[src/rtl/washer_pkg.sv]
// Shared types and constants for the washer plant model and the controller benches that drive it.
// Dispenser state encoding, wash-phase labels and the default plant timing.
package washer_pkg;

  typedef enum logic [1:0] {
    DISP_IDLE   = 2'd0,
    DISP_DOSING = 2'd1,
    DISP_DONE   = 2'd2
  } disp_state_e;

  typedef enum logic [1:0] {
    PHASE_NONE  = 2'd0,
    PHASE_SOAP  = 2'd1,
    PHASE_RINSE = 2'd2,
    PHASE_SPIN  = 2'd3
  } wash_phase_e;

  localparam int DEF_PRESCALE    = 16;
  localparam int DEF_LEVEL_W     = 8;
  localparam int DEF_FULL_LEVEL  = 200;
  localparam int DEF_DOSE_TICKS  = 4;
  localparam int DEF_CYCLE_TICKS = 600;
  localparam int DEF_SPIN_TICKS  = 300;

  // Bits needed to hold 0..max_val; never returns zero so tiny limits still get a real counter.
  function automatic int cnt_width(input int max_val);
    return (max_val < 2) ? 1 : $clog2(max_val + 1);
  endfunction

endpackage

[src/rtl/washer_plant_sensor_unit_if.sv]
// Controller <-> plant bundle: actuator commands one way, sensor/timer responses the other.
// With WASHER_FAULT_EN defined the bundle also carries the sticky plant fault flag.
interface washer_plant_sensor_unit_if #(
  parameter int LEVEL_W = 8
);
  logic               door_lock;
  logic               fill_value_on;
  logic               drain_value_on;
  logic               motor_on;
  logic               soap_wash;
  logic               water_wash;
  logic               filled;
  logic               drained;
  logic               detergent_added;
  logic               cycle_timeout;
  logic               spin_timeout;
  logic [LEVEL_W-1:0] level;
`ifdef WASHER_FAULT_EN
  logic               fault;
`endif

  modport master (
    output door_lock, fill_value_on, drain_value_on, motor_on, soap_wash, water_wash,
    input  filled, drained, detergent_added, cycle_timeout, spin_timeout, level
`ifdef WASHER_FAULT_EN
    , input fault
`endif
  );

  modport slave (
    input  door_lock, fill_value_on, drain_value_on, motor_on, soap_wash, water_wash,
    output filled, drained, detergent_added, cycle_timeout, spin_timeout, level
`ifdef WASHER_FAULT_EN
    , output fault
`endif
  );

endinterface

[src/rtl/washer_tick_gen.sv]
// Plant time base: divides clk by PRESCALE and emits a one-clk tick on the last count.
module washer_tick_gen
  import washer_pkg::*;
#(
  parameter int PRESCALE = 16
) (
  input  logic clk,
  input  logic reset,
  output logic tick
);

  localparam int               CNT_W = cnt_width(PRESCALE - 1);
  localparam logic [CNT_W-1:0] LAST  = CNT_W'(PRESCALE - 1);

  logic [CNT_W-1:0] cnt_q, cnt_d;

  always_comb begin
    tick  = 1'b0;
    cnt_d = cnt_q + 1'b1;
    if (cnt_q == LAST) begin
      tick  = 1'b1;
      cnt_d = '0;
    end
  end

  always_ff @(posedge clk) begin
    if (!reset) cnt_q <= '0;
    else        cnt_q <= cnt_d;
  end

endmodule

[src/rtl/washer_plant_sensor_unit.sv]
// Plant-side model of the washer tub: water level, detergent dispenser, wash and spin timers.
// Define WASHER_FAULT_EN to add the sticky fault monitor that also freezes level and timers.
//
// Dispenser FSM
//   state       | meaning
//   DISP_IDLE   | waiting for a filled, quiet, locked soap phase
//   DISP_DOSING | counting ticks of detergent release
//   DISP_DONE   | dose delivered, detergent_added held until the soap phase ends
module washer_plant_sensor_unit
  import washer_pkg::*;
#(
  parameter int PRESCALE    = DEF_PRESCALE,
  parameter int LEVEL_W     = DEF_LEVEL_W,
  parameter int FULL_LEVEL  = DEF_FULL_LEVEL,
  parameter int DOSE_TICKS  = DEF_DOSE_TICKS,
  parameter int CYCLE_TICKS = DEF_CYCLE_TICKS,
  parameter int SPIN_TICKS  = DEF_SPIN_TICKS
) (
  input logic                       clk,
  input logic                       reset,
  washer_plant_sensor_unit_if.slave bus
);

  localparam int DOSE_W = cnt_width(DOSE_TICKS);
  localparam int CYC_W  = cnt_width(CYCLE_TICKS);
  localparam int SPIN_W = cnt_width(SPIN_TICKS);

  localparam logic [LEVEL_W-1:0] LEVEL_MAX = '1;
  localparam logic [LEVEL_W-1:0] FULL      = LEVEL_W'(FULL_LEVEL);
  localparam logic [DOSE_W-1:0]  DOSE_LAST = DOSE_W'(DOSE_TICKS - 1);
  localparam logic [CYC_W-1:0]   CYC_LAST  = CYC_W'(CYCLE_TICKS - 1);
  localparam logic [SPIN_W-1:0]  SPIN_LAST = SPIN_W'(SPIN_TICKS - 1);

  logic tick, frozen;
  logic door, fill, drain, motor, soap, water;
  logic dose_en, spin_en;

  logic [LEVEL_W-1:0] level_q, level_d;
  logic               filled_q, filled_d;
  logic               drained_q, drained_d;
  disp_state_e        state_q, state_d;
  logic [DOSE_W-1:0]  dose_cnt_q, dose_cnt_d;
  logic               detergent_q, detergent_d;
  logic [CYC_W-1:0]   cyc_cnt_q, cyc_cnt_d;
  logic               cyc_to_q, cyc_to_d;
  logic [SPIN_W-1:0]  spin_cnt_q, spin_cnt_d;
  logic               spin_to_q, spin_to_d;

  washer_tick_gen #(.PRESCALE(PRESCALE)) u_tick (
    .clk   (clk),
    .reset (reset),
    .tick  (tick)
  );

  assign door  = bus.door_lock;
  assign fill  = bus.fill_value_on;
  assign drain = bus.drain_value_on;
  assign motor = bus.motor_on;
  assign soap  = bus.soap_wash;
  assign water = bus.water_wash;

  assign dose_en = door & soap & ~water & filled_q & ~fill & ~drain & ~motor;
  assign spin_en = drain & door & drained_q & water;

  always_comb begin
    level_d = level_q;
    if (tick && !frozen) begin
      if (fill && !drain && level_q != LEVEL_MAX)  level_d = level_q + 1'b1;
      else if (drain && !fill && level_q != '0)    level_d = level_q - 1'b1;
    end
    // Flags follow the registered level, so they trail a level change by one clk.
    filled_d  = (level_q >= FULL);
    drained_d = (level_q == '0);
  end

  always_comb begin
    state_d    = state_q;
    dose_cnt_d = dose_cnt_q;
    case (state_q)
      DISP_IDLE: begin
        dose_cnt_d = '0;
        if (dose_en) state_d = DISP_DOSING;
      end
      DISP_DOSING: begin
        if (!dose_en) begin
          state_d    = DISP_IDLE;
          dose_cnt_d = '0;
        end else if (tick) begin
          if (dose_cnt_q == DOSE_LAST) begin
            state_d    = DISP_DONE;
            dose_cnt_d = '0;
          end else begin
            dose_cnt_d = dose_cnt_q + 1'b1;
          end
        end
      end
      DISP_DONE: begin
        if (!soap || water || !door) state_d = DISP_IDLE;
      end
      default: state_d = DISP_IDLE;
    endcase
    detergent_d = (state_d == DISP_DONE);
  end

  // Dropping the motor or the lock clears the wash timer; losing 'filled' only pauses it.
  always_comb begin
    cyc_cnt_d = cyc_cnt_q;
    cyc_to_d  = cyc_to_q;
    if (!(motor && door)) begin
      cyc_cnt_d = '0;
      cyc_to_d  = 1'b0;
    end else if (tick && filled_q && !cyc_to_q && !frozen) begin
      cyc_cnt_d = cyc_cnt_q + 1'b1;
      cyc_to_d  = (cyc_cnt_q == CYC_LAST);
    end
  end

  always_comb begin
    spin_cnt_d = spin_cnt_q;
    spin_to_d  = spin_to_q;
    if (!spin_en) begin
      spin_cnt_d = '0;
      spin_to_d  = 1'b0;
    end else if (tick && !spin_to_q && !frozen) begin
      spin_cnt_d = spin_cnt_q + 1'b1;
      spin_to_d  = (spin_cnt_q == SPIN_LAST);
    end
  end

`ifdef WASHER_FAULT_EN
  localparam int               FILL_LIM = 2 * FULL_LEVEL;
  localparam int               FILL_W   = cnt_width(FILL_LIM);
  localparam logic [FILL_W-1:0] FILL_MAX = FILL_W'(FILL_LIM);

  logic [1:0]        dry_cnt_q, dry_cnt_d;
  logic [FILL_W-1:0] fill_cnt_q, fill_cnt_d;
  logic              fault_q, fault_d;

  always_comb begin
    dry_cnt_d  = dry_cnt_q;
    fill_cnt_d = fill_cnt_q;
    if (!(motor && !filled_q))                 dry_cnt_d = '0;
    else if (tick && dry_cnt_q != 2'd3)        dry_cnt_d = dry_cnt_q + 1'b1;
    if (!(fill && !filled_q))                  fill_cnt_d = '0;
    else if (tick && fill_cnt_q != FILL_MAX)   fill_cnt_d = fill_cnt_q + 1'b1;
    fault_d = fault_q
            | (fill & drain)
            | ((fill | drain | motor) & ~door)
            | (dry_cnt_q == 2'd3)
            | (fill_cnt_q == FILL_MAX);
  end

  always_ff @(posedge clk) begin
    if (!reset) begin
      dry_cnt_q  <= '0;
      fill_cnt_q <= '0;
      fault_q    <= 1'b0;
    end else begin
      dry_cnt_q  <= dry_cnt_d;
      fill_cnt_q <= fill_cnt_d;
      fault_q    <= fault_d;
    end
  end

  assign frozen    = fault_q;
  assign bus.fault = fault_q;
`else
  assign frozen = 1'b0;
`endif

  always_ff @(posedge clk) begin
    if (!reset) begin
      level_q     <= '0;
      filled_q    <= 1'b0;
      drained_q   <= 1'b1;
      state_q     <= DISP_IDLE;
      dose_cnt_q  <= '0;
      detergent_q <= 1'b0;
      cyc_cnt_q   <= '0;
      cyc_to_q    <= 1'b0;
      spin_cnt_q  <= '0;
      spin_to_q   <= 1'b0;
    end else begin
      level_q     <= level_d;
      filled_q    <= filled_d;
      drained_q   <= drained_d;
      state_q     <= state_d;
      dose_cnt_q  <= dose_cnt_d;
      detergent_q <= detergent_d;
      cyc_cnt_q   <= cyc_cnt_d;
      cyc_to_q    <= cyc_to_d;
      spin_cnt_q  <= spin_cnt_d;
      spin_to_q   <= spin_to_d;
    end
  end

  assign bus.level           = level_q;
  assign bus.filled          = filled_q;
  assign bus.drained         = drained_q;
  assign bus.detergent_added = detergent_q;
  assign bus.cycle_timeout   = cyc_to_q;
  assign bus.spin_timeout    = spin_to_q;

endmodule

[src/flat_wrapper.sv]
// flat-port wrapper written by rule: the top's interface ports become plain ports
module washer_plant_sensor_unit_flat import washer_pkg::*;
#(
  parameter int PRESCALE    = DEF_PRESCALE,
  parameter int LEVEL_W     = DEF_LEVEL_W,
  parameter int FULL_LEVEL  = DEF_FULL_LEVEL,
  parameter int DOSE_TICKS  = DEF_DOSE_TICKS,
  parameter int CYCLE_TICKS = DEF_CYCLE_TICKS,
  parameter int SPIN_TICKS  = DEF_SPIN_TICKS
)
  (clk, reset, bus_door_lock, bus_fill_value_on, bus_drain_value_on, bus_motor_on, bus_soap_wash, bus_water_wash, bus_filled, bus_drained, bus_detergent_added, bus_cycle_timeout, bus_spin_timeout, bus_level);
  washer_plant_sensor_unit_if #(.LEVEL_W(LEVEL_W)) bus_i ();
  input logic clk;
  input logic reset;
  input wire logic [$bits(bus_i.door_lock)-1:0] bus_door_lock;
  input wire logic [$bits(bus_i.fill_value_on)-1:0] bus_fill_value_on;
  input wire logic [$bits(bus_i.drain_value_on)-1:0] bus_drain_value_on;
  input wire logic [$bits(bus_i.motor_on)-1:0] bus_motor_on;
  input wire logic [$bits(bus_i.soap_wash)-1:0] bus_soap_wash;
  input wire logic [$bits(bus_i.water_wash)-1:0] bus_water_wash;
  output wire logic [$bits(bus_i.filled)-1:0] bus_filled;
  output wire logic [$bits(bus_i.drained)-1:0] bus_drained;
  output wire logic [$bits(bus_i.detergent_added)-1:0] bus_detergent_added;
  output wire logic [$bits(bus_i.cycle_timeout)-1:0] bus_cycle_timeout;
  output wire logic [$bits(bus_i.spin_timeout)-1:0] bus_spin_timeout;
  output wire logic [$bits(bus_i.level)-1:0] bus_level;
  assign bus_i.door_lock = bus_door_lock;
  assign bus_i.fill_value_on = bus_fill_value_on;
  assign bus_i.drain_value_on = bus_drain_value_on;
  assign bus_i.motor_on = bus_motor_on;
  assign bus_i.soap_wash = bus_soap_wash;
  assign bus_i.water_wash = bus_water_wash;
  assign bus_filled = bus_i.filled;
  assign bus_drained = bus_i.drained;
  assign bus_detergent_added = bus_i.detergent_added;
  assign bus_cycle_timeout = bus_i.cycle_timeout;
  assign bus_spin_timeout = bus_i.spin_timeout;
  assign bus_level = bus_i.level;
  washer_plant_sensor_unit #(.PRESCALE(PRESCALE), .LEVEL_W(LEVEL_W), .FULL_LEVEL(FULL_LEVEL), .DOSE_TICKS(DOSE_TICKS), .CYCLE_TICKS(CYCLE_TICKS), .SPIN_TICKS(SPIN_TICKS)) u_core (.clk(clk), .reset(reset), .bus(bus_i));
endmodule
[config.mk]
export PLATFORM = asap7
export DESIGN_NAME = washer_plant_sensor_unit_flat
export DESIGN_NICKNAME = d
export VERILOG_FILES = /design/src/rtl/washer_pkg.sv /design/src/rtl/washer_plant_sensor_unit_if.sv /design/src/rtl/washer_tick_gen.sv /design/src/rtl/washer_plant_sensor_unit.sv /design/src/flat_wrapper.sv
export SDC_FILE = /design/constraint.sdc
export NUM_CORES = 1
export LEC_CHECK = 0
export ABC_AREA = 1
export BUFFER_PORTS_ARGS = -buffer_cell BUFx2_ASAP7_75t_R
export CAP_MARGIN = 40
export CORE_MARGIN = 2
export CORE_UTILIZATION = 50
export CORNER = BC
export DETAILED_ROUTE_END_ITERATION = 10
export PLACE_DENSITY = 0.7
export SYNTH_ARGS = -nofsm -noshare
export SYNTH_HDL_FRONTEND = slang
export SYNTH_SLANG_ARGS = --single-unit
[constraint.sdc]
# times in ps, capacitances in fF
create_clock -name clk -period 290 [get_ports clk]
set_input_delay 14.5 -clock clk [delete_from_list [all_inputs] [get_ports clk]]
set_output_delay 14.5 -clock clk [all_outputs]
set_load 10 [all_outputs]
# == After elaboration in Yosys (flattened, before gate mapping) ==
# Index checks and enable logic that the tools add are counted.
# word_totals
out_inout_bits,13
ff_bits,41
# classes
n_mux,13
addsub,6
n_eq_ne,9
order_cmp,1
reduce_logical,26
n_bitwise,14
# ops
cell,n
two-way mux 8 bit,2
adder 10 x 1 -> 10 bit (second input constant),1
== test 10 bit (second input constant),1
two-way mux 2 bit,5
adder 9 x 1 -> 9 bit (second input constant),1
AND 1 bit,9
== test 9 bit (second input constant),1
two-way mux 3 bit,3
adder 8 x 1 -> 8 bit (second input constant),1
>= comparator 8 bit (second input constant),1
logical AND 1 bit,8
logical NOT 8 bit,1
inequality test 8 bit (second input constant),1
AND reduction 2 bit,4
nonzero test 8 bit,1
subtractor 8 x 1 -> 8 bit (second input constant),1
logical NOT 1 bit,6
case mux 2 bit (3 select lines),1
case mux 3 bit (2 select lines),1
NOT 1 bit,5
adder 4 x 1 -> 4 bit (second input constant),1
== test 2 bit (second input constant),2
== test 4 bit (second input constant),1
nonzero test 2 bit,2
other kinds (8),9

# == Depth between registers and ports, before layout ==
# Gate-level depths: netlist of run 1.
# depth
depth_word,9
depth_mapped,12
ltp_nobuf,11

# == Hierarchy ==
# A second synthesis of run 1 with hierarchy kept.
# unflattened
cells_unflattened,281
hier_area_um2,34.278
# modules_own_cells
mod,cells_each,seq_area_each_um2,area_per_inst_um2,n_inst
washer_plant_sensor_unit,256,10.498,31.143,1
washer_tick_gen,25,1.166,3.135,1

# == Least setup slack after synthesis of run 1 ==
# OpenSTA, ideal clock, no wires.
# synth_timing
path_kind,register to register
startpoint,reg u_core.level_q[2] (netlist: u_core.bus.level[2])
endpoint,reg u_core.level_q[4] (netlist: u_core.bus.level[4])
stages_incl_launch_ff,10
path_buffers,1
t_required_ps,275.3
arrival_ps,201.9
setup_slack_ps,73.3
cell_sequence,DFFHQNx1 -> NOR2x1 -> NAND2x1 -> OAI21x1 -> BUFx6f -> FAx1 -> NOR3x1 -> NOR2x1 -> XOR2x2 -> AOI21x1
# synth_via
elab_chain_cells,4
word_cells_on_any_way,10
# synth_lines
element,line,text
"start, declared",washer_plant_sensor_unit.sv:38,"logic [LEVEL_W-1:0] level_q, level_d;"
"start signal, assigned",washer_plant_sensor_unit.sv:184,level_q <= level_d;
"parallel branches: the longest is 4 deep, another holds subtractor 8 x 1 -> 8 bit",n/a,
# Several ways; the timed one is not identified. The select of a mux whose other input is x is not followed.
# A chain may end at the register's enable or synchronous reset.

# == Worst setup path in the final report of run 1 ==
# Ends and elaborated chain as after synthesis.

==> impl_metrics.json, run 1 <==
{
  "synth-seq-cells": 40,
  "placed_area_sq_um": 36.2,
  "die_x_um": 12.2,
  "fin_setup_tns_ps": 0,
  "cp-end-kind": "flip-flop",
  "critPathBufInv": 0,
  "drc": 0,
  "worstSetupStartpointType": "flip-flop",
  "period_share": 0.862,
  "ys_seq_area_frac": 0.348,
  "multiInputGateArea_sq_um": 19.0,
  "ctsHoldBuffers": 1,
  "clk_pin_slew_ps": 30,
  "ys_warn_count": 1,
  "drtAntennaViolNets": 0,
  "vias": 2082,
  "hold_start": "bus_soap_wash",
  "drv_cap": 0,
  "slew_violations": 0,
  "syn_inst": 270,
  "final_nets": 303,
  "synthAdderAreaFrac": 0.00609,
  "die_h_um": 12.2,
  "area_delta_synth_final_pct": 10.3,
  "first_global_vias": 2082,
  "mappedNetlistArea_sq_um": 33.5,
  "stdcell_count": 353,
  "placedCellCount": 344,
  "hold_path_depth": 4,
  "dp_hpwl_um": 432,
  "die-area_sq_um": 148,
  "synth_area_per_cell_sq_um": 0.124,
  "rows": 29,
  "clk_latency_ps": 40,
  "clockBufferDepth": 2,
  "h-tree-depth": 2,
  "grt_usage": 0.0455,
  "gp_congestion": 0.537,
  "critPathSlowestCell": "DFFHQNx1",
  "grt_overflow_total": 0,
  "clock-root-buffer": "BUFx2",
  "cts_inserted_buffers": 5,
  "grt_max_degree": 15,
  "drive_above_1_share": 0.251,
  "postCtsSetupBuffers": 0,
  "rsz0062_at_grt": "no",
  "p_total_w": 0.000345,
  "synth_compound_area_frac": 0.186,
  "crit_family": "simple AND/OR/NAND/NOR gates",
  "crit_top_cell": "NOR2x1",
  "path_cells": "NOR2x1 -> NAND2x1 -> OAI21x1 -> FAx1 -> NOR3x1 -> NOR2x1 -> XOR2x2 -> AOI21x1",
  "timing.hold.ws_ps": 8.77,
  "start_util": 0.528,
  "synthXorXnorAreaFrac": 0.0775,
  "regArea_sq_um": 11.7,
  "r2r_end": "u_core.bus.level[4]",
  "cts_tree": "done",
  "tightest_slew_ps": 98.8,
  "initialDrtViolationCount": 36,
  "synth_fp_nets": 279,
  "port-buffer-count": 20,
  "skew_ps": 3.66,
  "crit_arrival_ps": 281,
  "boundaryPins": 21,
  "critPathMaxStageDelay_ps": 58,
  "yosys.area_share.simple": 0.299,
  "grt_pass1_wl_um": 908,
  "coreArea_sq_um": 63.4,
  "holdPathEnd": "u_core.bus.detergent_added",
  "stdcell_area_sq_um": 37.0,
  "insertedDiodeCount": 0,
  "worstPathMaxFanout": 13,
  "p_leak_nw": 22.8,
  "synth_cell_types": 35,
  "worstPathRequired_ps": 321,
  "setup_viol": 0,
  "synth_comb_area_leader": "simple AND/OR/NAND/NOR gates",
  "p_per_area_nw_per_um2": 9340,
  "r2r_slack_ps": 40,
  "cts_resized": 0,
  "period_minus_slack_ps": 250,
  "fmax_mhz": 4000,
  "startpoint": "u_core.bus.level[2]",
  "maxSlewHeadroom": 0.691,
  "r2r.worst_path.cells": 8,
  "outcome": "finished clean",
  "vias_per_cell": 5.90,
  "hold_viol": 0,
  "wl_per_cell_um": 1.49,
  "drtPass1Iterations": 3,
  "fillers": 356,
  "drt_wl_total_um": 526,
  "worst_ir_drop_vdd_mv": 2.98,
  "worstReg2RegStart": "u_core.bus.level[2]",
  "cts_sinks": 40,
  "crit_type": "flip-flop to flip-flop",
  "holdCritPathClass": "primary input to flip-flop",
  "cp.depth": 8
}
-- synthesized netlist by cell type, drive strengths merged --
library cell | instances | area, sq um
INV | 51 | 2.29
DFFHQN | 40 | 11.7
NOR2 | 31 | 3.06
AND3 | 22 | 1.94
NAND2 | 20 | 1.92
AO21 | 19 | 1.66
AOI21 | 18 | 2.10
XOR2 | 14 | 2.27
OAI21 | 12 | 1.40
AND2 | 10 | 0.991
AND5 | 5 | 0.583
BUF | 5 | 0.510
OA21 | 4 | 0.408
AND4 | 3 | 0.306
NAND3 | 2 | 0.452
OR2 | 2 | 0.175
OR5 | 2 | 0.233
XNOR2 | 2 | 0.321
AO22 | 1 | 0.131
AOI211 | 1 | 0.175
AOI221 | 1 | 0.204
AOI22 | 1 | 0.146
FA | 1 | 0.204
NOR3 | 1 | 0.160
OR3 | 1 | 0.0875
OR4 | 1 | 0.102
-- worst max-delay path by stage --
| stage | endpoint | slack, ps |
|---|---|---|
| final | u_core.bus.level[4] | 40 |
| after global placement | u_core.bus.level[4] | 48 |
| after global routing | u_core.bus.level[4] | 29 |
| after detailed placement | u_core.bus.level[6] | 44 |
| after CTS | u_core.bus.level[4] | 41 |
| after floorplan | u_core.bus.level[4] | 73 |
-- cells by family after synthesis --
kind of cell,count (synthesis)
adder cells (fa/ha/maj),1
AND/OR/NAND/NOR,100
XOR/XNOR,16
AO/OA/AOI/OAI,57
buffers and inverters,56
flip-flops,40
-- through the flow --
step           setup slack (ps)  utilization
3_3_place_gp               48.0        0.571
5_1_grt                    28.8        0.583
6_report                   40.0        0.583
2_1_floorplan              73.3            -
4_1_cts                    41.1        0.583
3_5_place_dp               43.9        0.571
-- metal layers --
layer | global-route usage | routed length (um) | part of all wire | up-vias
M7 | 0 | 0 | 0 | -
M6 | 0 | 0 | 0 | 0
M5 | 0.0101 | 12 | 0.023 | 0
M4 | 0.0204 | 35 | 0.067 | 15
M3 | 0.0917 | 259 | 0.49 | 64
M2 | 0.0986 | 218 | 0.41 | 1092
M1 | - | - | - | 911
-- worst min-delay path, stage by stage --
cell,delay (ps)
BUFx2,11
AND3x1,13
AO22x1,15
AND3x1,10
-- state kept, by name (all words and copies together) (netlist names) --
register / flops
u_core.spin_cnt_q: 9
u_core.bus.level: 8
u_core.bus.filled: 1
u_core.u_tick.cnt_q: 4
u_core.state_q: 1
u_core.bus.cycle_timeout: 1
u_core.dose_cnt_q: 3
u_core.bus.detergent_added: 1
u_core.bus.drained: 1
u_core.bus.spin_timeout: 1
u_core.cyc_cnt_q: 10
-- layout by cell type, fill, tap and decap left out, drive strengths merged, types with 3 or more instances in the layout --
master | netlist | final
NOR2 | 31 | 31
NAND2 | 20 | 20
XOR2 | 14 | 14
AND2 | 10 | 10
INV | 51 | 53
OA21 | 4 | 4
BUF | 5 | 28
AOI21 | 18 | 18
AND3 | 22 | 22
AND4 | 3 | 3
AND5 | 5 | 5
OAI21 | 12 | 12
DFFHQN | 40 | 40
AO21 | 19 | 19
-- where the power goes --
group	total [W]	switching [W]	internal (W)
Sequential	0.000209	0.00000120	0.000208
Combinational	0.0000231	0.0000135	0.00000962
Clock	0.000113	0.0000762	0.0000369
-- area by class of cell --
type	count	area share
Multi-Input combinational cell	174	0.515
Sequential cell	40	0.316
Inverter	51	0.0619
Tap cell	58	0.0458
Timing Repair Buffer	22	0.0438
Clock buffer	6	0.0130
Clock inverter	2	0.00473
No activity file was read; power rests on OpenSTA's default activity.
==> run 2: changes to the inputs <==
--- a/config.mk
+++ b/config.mk
@@ -8,7 +8,7 @@
 export ABC_AREA = 1
 export BUFFER_PORTS_ARGS = -buffer_cell BUFx2_ASAP7_75t_R
 export CAP_MARGIN = 40
-export CORE_MARGIN = 2
+export CORE_MARGIN = 1.2
 export CORE_UTILIZATION = 50
 export CORNER = BC
 export DETAILED_ROUTE_END_ITERATION = 10
==> impl_metrics.json, run 2 (synthesized netlist as in run 1, its figures left out) <==
{
  "layout_commonest_cell": "INVx1",
  "clk_pin_slew_ps": 28,
  "rsz0062_at_grt": "no",
  "drtPass1Iterations": 2,
  "r2r.worst_path.cells": 8,
  "cts_sinks": 40,
  "timing.hold.ws_ps": 11.2,
  "port-buffer-count": 20,
  "area_delta_synth_final_pct": 10.4,
  "crit_type": "flip-flop to flip-flop",
  "vias_per_cell": 5.99,
  "m4_wirelength_um": 34,
  "final_nets": 303,
  "r2r_slack_ps": 44,
  "p_total_w": 0.000345,
  "final_cell_mix": "INVx1, DFFHQNx1, BUFx2",
  "die_h_um": 10.6,
  "worstReg2RegStart": "u_core.bus.level[2]",
  "maxSlewHeadroom": 0.695,
  "grt_pass1_wl_um": 889,
  "cts_tree": "done",
  "dp_hpwl_um": 411,
  "worstPathMaxFanout": 13,
  "die_x_um": 10.6,
  "stdcell_area_sq_um": 37.0,
  "gp_congestion": 0.542,
  "drtAntennaViolNets": 0,
  "setup_viol": 0,
  "die-area_sq_um": 112,
  "utilization": 0.583,
  "first_global_vias": 2095,
  "wl_per_cell_um": 1.46,
  "skew_ps": 3.39,
  "holdCritPathClass": "primary input to flip-flop",
  "outcome": "finished clean",
  "largest_register_ff_count": 10,
  "grt_usage": 0.0607,
  "clockBufferDepth": 2,
  "fmax_mhz": 4060,
  "h-tree-depth": 2,
  "placed_area_sq_um": 36.2,
  "tightest_slew_ps": 97.5,
  "worstPathRequired_ps": 323,
  "grt_max_degree": 15,
  "worst_ir_drop_vdd_mv": 2.25,
  "worstSetupStartpointType": "flip-flop",
  "p_leak_nw": 22.8,
  "fillers": 352,
  "crit_arrival_ps": 279,
  "period_share": 0.849,
  "startpoint": "u_core.bus.level[2]",
  "slew_violations": 0,
  "grt_overflow_total": 0,
  "insertedDiodeCount": 0,
  "cp-end-kind": "flip-flop",
  "p_per_area_nw_per_um2": 9340,
  "fin_setup_tns_ps": 0,
  "start_util": 0.528,
  "regMostFlops": "u_core.cyc_cnt_q",
  "drv_cap": 0,
  "clock-root-buffer": "BUFx2",
  "rows": 29,
  "hold_viol": 0,
  "wl_m2_um": 217,
  "r2r_end": "u_core.bus.level[4]",
  "clk_latency_ps": 40,
  "vias": 2116,
  "postCtsSetupBuffers": 0,
  "drive_above_1_share": 0.251,
  "wl_m3_um": 247,
  "drc": 0,
  "coreArea_sq_um": 63.4,
  "cts_inserted_buffers": 5,
  "period_minus_slack_ps": 246,
  "initialDrtViolationCount": 33,
  "boundaryPins": 21,
  "drt_wl_total_um": 514,
  "cp-endpoint": "u_core.bus.level[4]"
}
-- run 2: repair_timing --
action                                 CTS  global route
hold buffers                             1             0
endpoints found under the hold margin    1             0
gates resized for setup                  0             0
-- run 2: how the worst min path moves through the flow --
stage | startpoint | cells after the start | to
finish | bus_soap_wash | 4 | u_core.bus.detergent_added
global route | bus_soap_wash | 4 | u_core.bus.detergent_added
CTS | bus_soap_wash | 4 | u_core.bus.detergent_added
detailed placement | u_core.dose_cnt_q[2] | 1 | u_core.dose_cnt_q[2]
global placement | u_core.dose_cnt_q[2] | 1 | u_core.dose_cnt_q[2]
floorplan | reset | 2 | u_core.bus.level[2]
-- run 2: report_power, final --
group | total (W) | internal, W | switching [W] | leakage, nW
Clock | 0.000113 | 0.0000419 | 0.0000711 | 0.440
Combinational | 0.0000234 | 0.00000963 | 0.0000138 | 15.9
Sequential | 0.000209 | 0.000208 | 0.00000123 | 6.55
Total | 0.000345 | 0.000259 | 0.0000861 | 22.8
-- run 2: per-stage QoR --
| step | setup slack [ps] | instances |
|---|---|---|
| after floorplan | 73.3 | 270 |
| after global placement | 48.3 | 344 |
| after detailed placement | 42.9 | 344 |
| after CTS | 43.9 | 353 |
| after global routing | 32.2 | 353 |
| final | 43.8 | 353 |
-- run 2: metal layers --
layer | up-vias | part of all wire | GRT usage
M1 | 912 | - | -
M2 | 1113 | 0.42 | 0.131
M3 | 73 | 0.48 | 0.124
M4 | 18 | 0.066 | 0.0220
M5 | 0 | 0.027 | 0.0176
M6 | 0 | 0 | 0
M7 | - | 0 | 0
-- run 2: worst max-delay path, stage by stage, from the launching register on --
cell	delay, ps
DFFHQNx1	57
NOR2x1	16
NAND2x1	12
OAI21x1	38
FAx1	44
NOR3x1	28
NOR2x1	12
XOR2x2	21
AOI21x1	8
-- run 2: cell type report --
class                      instances  area (sq um)  share of cell area
sequential                        40          11.7               0.315
inverter                          51          2.29              0.0619
timing repair buffer              22          1.62              0.0438
tap                               58          1.69              0.0457
clock inverter                     1        0.0729             0.00197
multi-input combinational        174          19.0               0.515
clock buffer                       7         0.598              0.0162
==> run 3: changes to the inputs <==
--- a/config.mk
+++ b/config.mk
@@ -12,7 +12,7 @@
 export CORE_UTILIZATION = 50
 export CORNER = BC
 export DETAILED_ROUTE_END_ITERATION = 10
-export PLACE_DENSITY = 0.7
+export PLACE_DENSITY = 0.73
 export SYNTH_ARGS = -nofsm -noshare
 export SYNTH_HDL_FRONTEND = slang
 export SYNTH_SLANG_ARGS = --single-unit
==> constraint.sdc (replaced) <==
# times in ps, capacitances in fF
create_clock -name clk -period 220 [get_ports clk]
set_input_delay 11 -clock clk [delete_from_list [all_inputs] [get_ports clk]]
set_output_delay 11 -clock clk [all_outputs]
set_load 10 [all_outputs]
==> impl_metrics.json, run 3 (synthesized netlist as in run 1, its figures left out) <==
{
  "preCtsSetupSlack_ps": 6.29,
  "path_cells": "BUFx3 -> AND3x1 -> AND4x1 -> OR3x1 -> AOI21x1 -> BUFx3 -> OAI21x1 -> AOI21x1",
  "placedCellCount": 357,
  "area_delta_synth_final_pct": 13.6,
  "final_cell_mix": "INVx1, DFFHQNx1, BUFx2",
  "clk_pin_slew_ps": 28,
  "grt_max_degree": 13,
  "crit_type": "flip-flop to flip-flop",
  "dp_hpwl_um": 448,
  "die_x_um": 10.6,
  "clock-root-buffer": "BUFx2",
  "worst_ir_drop_vdd_mv": 2.82,
  "insertedDiodeCount": 0,
  "cts_inserted_buffers": 5,
  "p_per_area_nw_per_um2": 12100,
  "fmax_mhz": 4720,
  "regMostFlops": "u_core.cyc_cnt_q",
  "grt_usage": 0.0646,
  "h-tree-depth": 2,
  "rsz0062_at_grt": "no",
  "r2r_slack_ps": 8,
  "holdCritPathClass": "primary input to flip-flop",
  "p_leak_nw": 24.7,
  "stdcell_area_sq_um": 38.1,
  "boundaryPins": 21,
  "layout_commonest_cell": "INVx1",
  "stdcell_count": 364,
  "critPathSlowestCell": "DFFHQNx1",
  "crit_arrival_ps": 242,
  "cp-end-kind": "flip-flop",
  "outcome": "finished clean",
  "drtPass1Iterations": 2,
  "die-area_sq_um": 112,
  "coreArea_sq_um": 63.4,
  "skew_ps": 3.89,
  "fin_setup_tns_ps": 0,
  "critPathMaxStageDelay_ps": 48,
  "period_minus_slack_ps": 212,
  "hold_viol": 0,
  "wl_per_cell_um": 1.50,
  "drv_cap": 0,
  "start_util": 0.528,
  "first_global_vias": 2136,
  "clk_latency_ps": 40,
  "fin_ws_ps": 8.08,
  "worstSetupStartpointType": "flip-flop",
  "drtAntennaViolNets": 0,
  "port-buffer-count": 20,
  "setup_viol": 0,
  "drive_above_1_share": 0.281,
  "grt_pass1_wl_um": 937,
  "die_h_um": 10.6,
  "initialDrtViolationCount": 26,
  "drt_wl_total_um": 545,
  "maxSlewHeadroom": 0.803,
  "drc": 0,
  "period_share": 0.963,
  "rows": 29,
  "cts_tree": "done",
  "worstPathMaxFanout": 8,
  "tightest_slew_ps": 63.1,
  "final_nets": 315,
  "vias": 2180,
  "slew_violations": 0,
  "clockBufferDepth": 2,
  "grt_overflow_total": 0,
  "cts_sinks": 40,
  "ctsHoldBuffers": 0,
  "utilization": 0.600,
  "gp_congestion": 0.557,
  "largest_register_ff_count": 10,
  "vias_per_cell": 5.99,
  "worstPathRequired_ps": 250,
  "placed_area_sq_um": 37.4
}
## run 3: path summary, 6_finish.rpt
path / start / depth (start not counted) / to
worst min register to register: u_core.dose_cnt_q[2] / 1 / u_core.dose_cnt_q[2]
worst min-delay path: reset / 4 / u_core.bus.level[6]
worst max register to register: u_core.bus.level[0] / 8 / u_core.bus.level[4]
worst max-delay path: u_core.bus.level[0] / 8 / u_core.bus.level[4]
## run 3: per-layer routing
layer / GRT usage / wire length, um
M3: 0.130 / 272
M5: 0.0191 / 14
M2: 0.139 / 215
M7: 0 / 0
M6: 0 / 0
M4: 0.0253 / 42
## run 3: repair_timing
item | 4_1_cts | 5_1_grt
setup endpoints to repair | 0 | 2
resized for setup | 0 | 1
setup buffers | 0 | 0
## run 3: power breakdown
| part | internal [W] | switching (W) | leakage [nW] | total [W] |
|---|---|---|---|---|
| combinational | 0.0000135 | 0.0000182 | 17.6 | 0.0000318 |
| sequential | 0.000274 | 0.00000162 | 6.55 | 0.000275 |
| clock | 0.0000672 | 0.0000880 | 0.489 | 0.000155 |
| total | 0.000354 | 0.000108 | 24.7 | 0.000462 |
## run 3: through the flow
stage / power (W) / hold slack [ps]
final: 0.000462 / 5.21
after CTS: 0.000462 / 5.43
after global routing: 0.000472 / 6.15
after global placement: 0.000318 / 36.6
after detailed placement: 0.000318 / 36.5
after floorplan: 0.000312 / 9.75
## run 3: worst max-delay path: cells and delay by family (launching register included)
kind / cells / cell delay [ps]
compound gates: 3 / 51
buf+inv: 2 / 48
flops: 1 / 48
simple gates: 3 / 50
## run 3: final cells by class
class | count | area (sq um)
Multi-Input combinational cell | 174 | 19.0
Sequential cell | 40 | 11.7
Timing Repair Buffer | 34 | 2.68
Tap cell | 58 | 1.69
Clock buffer | 7 | 0.671
Inverter | 51 | 2.30
Fill cell | 358 | 25.4
